$ cat src/rtl/id_ex_pipe_reg.sv
// ID/EX pipeline stage register with valid/ready handshake, synchronous flush
// and a saturating stall-cycle counter.
// Optional feature: define ID_EX_SKID_EN to add a one-entry skid buffer that
// registers in_ready, which removes the combinational path from out_ready.
module id_ex_pipe_reg #(
    parameter int unsigned XLEN   = 64,
    parameter int unsigned ILEN   = 32,
    parameter int unsigned REG_AW = 5,
    parameter int unsigned CNT_W  = 32
) (
    input  logic              clk,
    input  logic              reset,
    input  logic              in_valid,
    output logic              in_ready,
    input  logic              flush,
    input  logic [XLEN-1:0]   pc_in,
    input  logic [XLEN-1:0]   rs1_data,
    input  logic [XLEN-1:0]   rs2_data,
    input  logic [XLEN-1:0]   imm_in,
    input  logic [ILEN-1:0]   instr_in,
    input  logic [REG_AW-1:0] rd_in,
    input  logic              alu_src,
    input  logic              mem_to_reg,
    input  logic              reg_write,
    input  logic              mem_read,
    input  logic              mem_write,
    input  logic              branch,
    input  logic [1:0]        alu_op,
    output logic              out_valid,
    input  logic              out_ready,
    output logic [XLEN-1:0]   pc_out,
    output logic [XLEN-1:0]   rs1_out,
    output logic [XLEN-1:0]   rs2_out,
    output logic [XLEN-1:0]   imm_out,
    output logic [ILEN-1:0]   instr_out,
    output logic [REG_AW-1:0] rd_out,
    output logic [3:0]        alu_ctl,
    output logic [1:0]        wb_ctl,
    output logic [2:0]        m_ctl,
    output logic [2:0]        ex_ctl,
    output logic [CNT_W-1:0]  stall_cnt
);

    // Payload is carried as one flat vector: four XLEN words, instruction, rd, 8 control bits.
    localparam int unsigned PW = 4 * XLEN + ILEN + REG_AW + 8;

    logic [PW-1:0]    beat_in;
    logic [PW-1:0]    out_q, out_d;
    logic             out_valid_q, out_valid_d;
    logic [CNT_W-1:0] stall_cnt_q, stall_cnt_d;
    logic             accept, consume;

    logic             held_alu_src, held_mem_to_reg, held_reg_write;
    logic             held_mem_read, held_mem_write, held_branch;
    logic [1:0]       held_alu_op;

    assign beat_in = {pc_in, rs1_data, rs2_data, imm_in, instr_in, rd_in,
                      alu_src, alu_op, mem_to_reg, reg_write, mem_read, mem_write, branch};

    assign consume = out_valid_q & out_ready;
    assign accept  = in_valid & in_ready;

`ifdef ID_EX_SKID_EN
    logic [PW-1:0] skid_q, skid_d;
    logic          skid_valid_q, skid_valid_d;

    // in_ready depends only on state, so out_ready never reaches it combinationally.
    assign in_ready = reset & ~skid_valid_q;

    // Output slot refills from the skid entry first so order is preserved.
    always_comb begin
        out_d        = out_q;
        out_valid_d  = out_valid_q;
        skid_d       = skid_q;
        skid_valid_d = skid_valid_q;
        if (!out_valid_q || consume) begin
            if (skid_valid_q) begin
                out_d        = skid_q;
                out_valid_d  = 1'b1;
                skid_valid_d = 1'b0;
            end else begin
                out_valid_d = accept;
                if (accept) begin
                    out_d = beat_in;
                end
            end
        end else if (accept) begin
            skid_d       = beat_in;
            skid_valid_d = 1'b1;
        end
        // Flush kills every held beat but leaves data storage untouched.
        if (flush) begin
            out_d        = out_q;
            out_valid_d  = 1'b0;
            skid_d       = skid_q;
            skid_valid_d = 1'b0;
        end
    end

    // Skid storage.
    always_ff @(posedge clk or negedge reset) begin
        if (!reset) begin
            skid_q       <= '0;
            skid_valid_q <= 1'b0;
        end else begin
            skid_q       <= skid_d;
            skid_valid_q <= skid_valid_d;
        end
    end
`else
    assign in_ready = reset & (~out_valid_q | out_ready);

    // Load on accept, empty on consume; flush discards any beat accepted this cycle.
    always_comb begin
        out_d       = out_q;
        out_valid_d = out_valid_q;
        if (accept) begin
            out_d       = beat_in;
            out_valid_d = 1'b1;
        end else if (consume) begin
            out_valid_d = 1'b0;
        end
        if (flush) begin
            out_d       = out_q;
            out_valid_d = 1'b0;
        end
    end
`endif

    // Saturating count of cycles in which decode is held off.
    always_comb begin
        stall_cnt_d = stall_cnt_q;
        if (in_valid && !in_ready && (stall_cnt_q != {CNT_W{1'b1}})) begin
            stall_cnt_d = stall_cnt_q + 1'b1;
        end
    end

    // Output stage and counter state.
    always_ff @(posedge clk or negedge reset) begin
        if (!reset) begin
            out_q       <= '0;
            out_valid_q <= 1'b0;
            stall_cnt_q <= '0;
        end else begin
            out_q       <= out_d;
            out_valid_q <= out_valid_d;
            stall_cnt_q <= stall_cnt_d;
        end
    end

    assign {pc_out, rs1_out, rs2_out, imm_out, instr_out, rd_out,
            held_alu_src, held_alu_op, held_mem_to_reg, held_reg_write,
            held_mem_read, held_mem_write, held_branch} = out_q;

    // Control bundles read as zero for a bubble; data outputs keep their last value.
    assign out_valid = out_valid_q;
    assign alu_ctl   = out_valid_q ? {instr_out[30], instr_out[14:12]} : 4'b0;
    assign wb_ctl    = out_valid_q ? {held_reg_write, held_mem_to_reg} : 2'b0;
    assign m_ctl     = out_valid_q ? {held_mem_read, held_mem_write, held_branch} : 3'b0;
    assign ex_ctl    = out_valid_q ? {held_alu_src, held_alu_op} : 3'b0;
    assign stall_cnt = stall_cnt_q;

endmodule
$ cat config.mk
export PLATFORM = ihp-sg13g2
export DESIGN_NAME = id_ex_pipe_reg
export DESIGN_NICKNAME = d
export VERILOG_FILES = /design/src/rtl/id_ex_pipe_reg.sv
export SDC_FILE = /design/constraint.sdc
export NUM_CORES = 1
export LEC_CHECK = 0
export BUFFER_PORTS_ARGS = -buffer_cell sg13g2_buf_2
export CELL_PAD_IN_SITES_DETAIL_PLACEMENT = 1
export CELL_PAD_IN_SITES_GLOBAL_PLACEMENT = 1
export CORE_MARGIN = 20
export CORE_UTILIZATION = 43
export CTS_BUF_LIST = sg13g2_buf_4 sg13g2_buf_8
export DETAILED_ROUTE_END_ITERATION = 16
export PLACE_DENSITY_LB_ADDON = 0.1
export SYNTH_ARGS = -nofsm -noshare
export SYNTH_HDL_FRONTEND = slang
export SYNTH_SLANG_ARGS = --single-unit
$ cat constraint.sdc
create_clock -name clk -period 3.7 [get_ports clk]
set_clock_uncertainty 0.2 [all_clocks]
set_input_delay 0.74 -clock clk [delete_from_list [all_inputs] [get_ports clk]]
set_output_delay 0.74 -clock clk [all_outputs]
set_load 0.02 [all_outputs]
==> impl_metrics.prom <==
# TYPE chip_impl_metric gauge
chip_impl_metric{name="drtAntennaViolNets",unit=""} 0
chip_impl_info{name="critPathTopFamily",value="buffers and inverters"} 1
chip_impl_metric{name="total_power",unit="W"} 0.00972
chip_impl_metric{name="power_leakage",unit="nW"} 1800
chip_impl_info{name="top_cells_by_area_synth",value="dfrbpq_1 (64%), mux2_1 (22%), buf_1 (9.4%), xnor2_1 (1.0%), and2_1 (0.71%)"} 1
chip_impl_metric{name="fmax",unit="GHz"} 0.418
chip_impl_metric{name="numPlacedInstances",unit=""} 1510
chip_impl_info{name="outcome",value="complete, no violations"} 1
chip_impl_metric{name="critical_path_arrival",unit="ns"} 2.29
chip_impl_metric{name="synth_nets",unit=""} 1401
chip_impl_metric{name="final-setup-viol-count",unit=""} 0
chip_impl_metric{name="largest_net_degree_at_the_start_of_global_routing",unit=""} 9
chip_impl_metric{name="ios",unit=""} 645
chip_impl_metric{name="grt_pass1_vias",unit=""} 10000
chip_impl_info{name="worst_setup_path_end_kind",value="async pin"} 1
chip_impl_metric{name="drt_drc_violations_left",unit=""} 0
chip_impl_metric{name="clockBufferDepth",unit=""} 3
chip_impl_metric{name="tot_gr_track_use",unit="%"} 10.2
chip_impl_metric{name="drt_first_pass_iters",unit=""} 4
chip_impl_metric{name="fp-row-count",unit=""} 63
chip_impl_metric{name="dieWidth",unit="µm"} 284
chip_impl_info{name="cts.root.buffer_cell",value="buf_8"} 1
chip_impl_metric{name="vias_per_cell",unit=""} 5.75
chip_impl_metric{name="synthesis.area",unit="mm²"} 0.0256
chip_impl_metric{name="critical_path.n_buffers_inverters",unit=""} 7
chip_impl_metric{name="cp_data_required_time",unit="ns"} 3.60
chip_impl_info{name="cp_slowest_cell",value="buf_1"} 1
chip_impl_info{name="yosys.area.top_type",value="dfrbpq_1"} 1
chip_impl_metric{name="p_per_cell_area",unit="mW/mm²"} 312
chip_impl_metric{name="numClockSinks",unit=""} 334
chip_impl_metric{name="netlist.area_leader.share",unit="%"} 63.9
chip_impl_info{name="cpMostUsedCell",value="buf_1"} 1
chip_impl_metric{name="num-nets-final",unit=""} 1869
chip_impl_metric{name="tritoncts.num_buffers",unit=""} 51
chip_impl_metric{name="globalplace.congestion",unit=""} 0.627
chip_impl_info{name="rsz_0062_raised_after_global_routing",value="false"} 1
chip_impl_metric{name="worst-slew-pin-transition",unit="ns"} 0.472
chip_impl_metric{name="synthDistinctLibCells",unit=""} 26
chip_impl_info{name="synth.top_cells.by_count",value="dfrbpq_1 (334), buf_1 (333), mux2_1 (304)"} 1
chip_impl_metric{name="sequential_to_total_area_share_from_yosys_stat",unit="%"} 63.9
chip_impl_metric{name="clk_latency",unit="ns"} 0.30
chip_impl_metric{name="grt_antenna_before_repair",unit=""} 0
chip_impl_metric{name="maxCapViolCount",unit=""} 0
chip_impl_metric{name="ys_warn_count",unit=""} 1
chip_impl_metric{name="synth-seq-cells",unit=""} 334
chip_impl_metric{name="place.port_buffers",unit=""} 644
chip_impl_info{name="ys.flop_type",value="dfrbpq_1"} 1
chip_impl_metric{name="finalHoldWorstSlack",unit="ns"} 0.0911
chip_impl_metric{name="die_area",unit="mm²"} 0.0807
chip_impl_metric{name="syn-mean-instance-area",unit="µm²"} 23.4
chip_impl_metric{name="dieHeight",unit="µm"} 284
chip_impl_info{name="type_of_the_worst_setup_path",value="in2async"} 1
chip_impl_metric{name="timing.critical_path.fanout_max",unit=""} 8
chip_impl_info{name="hp-class",value="reg2reg"} 1
chip_impl_info{name="yosysMostFrequentCell",value="dfrbpq_1"} 1
chip_impl_metric{name="core_area",unit="mm²"} 0.0581
chip_impl_metric{name="n_antenna_cell",unit=""} 0
chip_impl_metric{name="n_tap_cell",unit=""} 0
chip_impl_info{name="timing.critical_path.cells",value="buf_2, buf_1, buf_1, buf_1, buf_1, buf_1, buf_1"} 1
chip_impl_info{name="kind_of_start_point_of_the_critical_path",value="input pin"} 1
chip_impl_metric{name="post_cts_resize_count",unit=""} 0
chip_impl_info{name="cts_tree",value="done"} 1
chip_impl_metric{name="clkTransAtPathRegs",unit="ns"} 0.03
chip_impl_metric{name="final-max-slew-violation-count",unit=""} 0
chip_impl_metric{name="final.setup.tns",unit="ns"} 0
chip_impl_metric{name="cp_slowest_stage_delay",unit="ns"} 0.27
chip_impl_metric{name="timing.reg2reg.setup_slack",unit="ns"} 1.69
chip_impl_metric{name="overflow",unit=""} 0
chip_impl_metric{name="routed_wl",unit="µm"} 65600
chip_impl_metric{name="initial_core_util",unit="%"} 44.1
chip_impl_metric{name="holdBufCountCts",unit=""} 0
chip_impl_metric{name="peakVddDrop",unit="V"} 0.00409
chip_impl_metric{name="drv_fanout",unit=""} 0
chip_impl_metric{name="report.final.hold_viol_count",unit=""} 0
chip_impl_metric{name="flow.area_growth_from_synthesis",unit="%"} 21.5
chip_impl_metric{name="routed_wire_length_per_instance",unit="µm"} 41.8
chip_impl_metric{name="fin_crit_sh",unit="%"} 64.7
chip_impl_metric{name="slew_headroom",unit="%"} 81.2
chip_impl_metric{name="detail_route.iter0.violations",unit=""} 362
chip_impl_metric{name="cts.htree.levels",unit=""} 3
chip_impl_metric{name="fin_cells",unit=""} 1568
chip_impl_metric{name="fin_crit",unit="ns"} 2.39
chip_impl_metric{name="dpl.hpwl",unit="µm"} 55700
chip_impl_metric{name="postCtsSetupBuffers",unit=""} 0
chip_impl_metric{name="wire_length_of_the_first_global_routing_pass",unit="µm"} 90000
chip_impl_metric{name="netlist_instances",unit=""} 1095
chip_impl_metric{name="post_route_cells_drive_above_1_share",unit="%"} 45.3
chip_impl_metric{name="vias",unit=""} 9012
registers in the layout, indices dropped and copies added (netlist names):
register and cells:
stall_cnt 32, out_q 301, out_valid 1
per-layer routing:
metal	track usage, %	vias up	wire, µm
Metal1	-	4623	-
Metal5	0	-	0
Metal4	0.0587	0	605
Metal3	16.4	43	29600
Metal2	25.3	4346	35400
area by class of cell:
type	instances	area, µm²
fillers	3468	26900
flip-flops and latches	334	16400
multi-input cells	414	6730
repair buffers	752	6630
clock buffers	57	1340
inverters	10	54.4
clock inverters	1	7.26
path summary, 6_finish.rpt:
check	from	to	cells past startpoint
min in group asynchronous	reset	out_q[202]	1
setup / recovery	reset	out_q[161]	7
hold / removal	stall_cnt[9]	stall_cnt[9]	1
max in group clk	out_ready	out_q[298]	8
setup reg to reg	stall_cnt[16]	stall_cnt[6]	6
hold reg to reg	stall_cnt[9]	stall_cnt[9]	1
cell usage in the layout (no fill, tap or decap), types with 9 or more instances in the layout:
cell	count
and2_1	20
dfrbpq_1	334
buf_2	648
inv_1	10
nand2_1	9
buf_1	104
nand4_1	12
xnor2_1	18
buf_8	57
mux2_1	304
cell families after synthesis:
family                 synth area share [%]
AND/OR/NAND/NOR                        3.10
multiplexers                           21.5
flip-flops                             63.9
XOR/XNOR                               1.47
AO/OA/AOI/OAI                         0.156
buffers and inverters                  9.85
where the power goes:
| group | internal (W) | switching, W | total (W) |
|---|---|---|---|
| clock network | 0.00113 | 0.000891 | 0.00203 |
| registers | 0.00573 | 0.000250 | 0.00598 |
| logic | 0.000797 | 0.000917 | 0.00171 |
metrics by stage:
step	setup WS [ns]	area, µm²	utilization, %
final	1.31	31100	53.6
after global routing	1.17	31100	53.6
after CTS	1.30	31100	53.6
after detailed placement	0.980	29800	51.3
after global placement	1.04	29800	51.3
after floorplan	1.67	25600	-
Power figures use the tool's default switching activity.
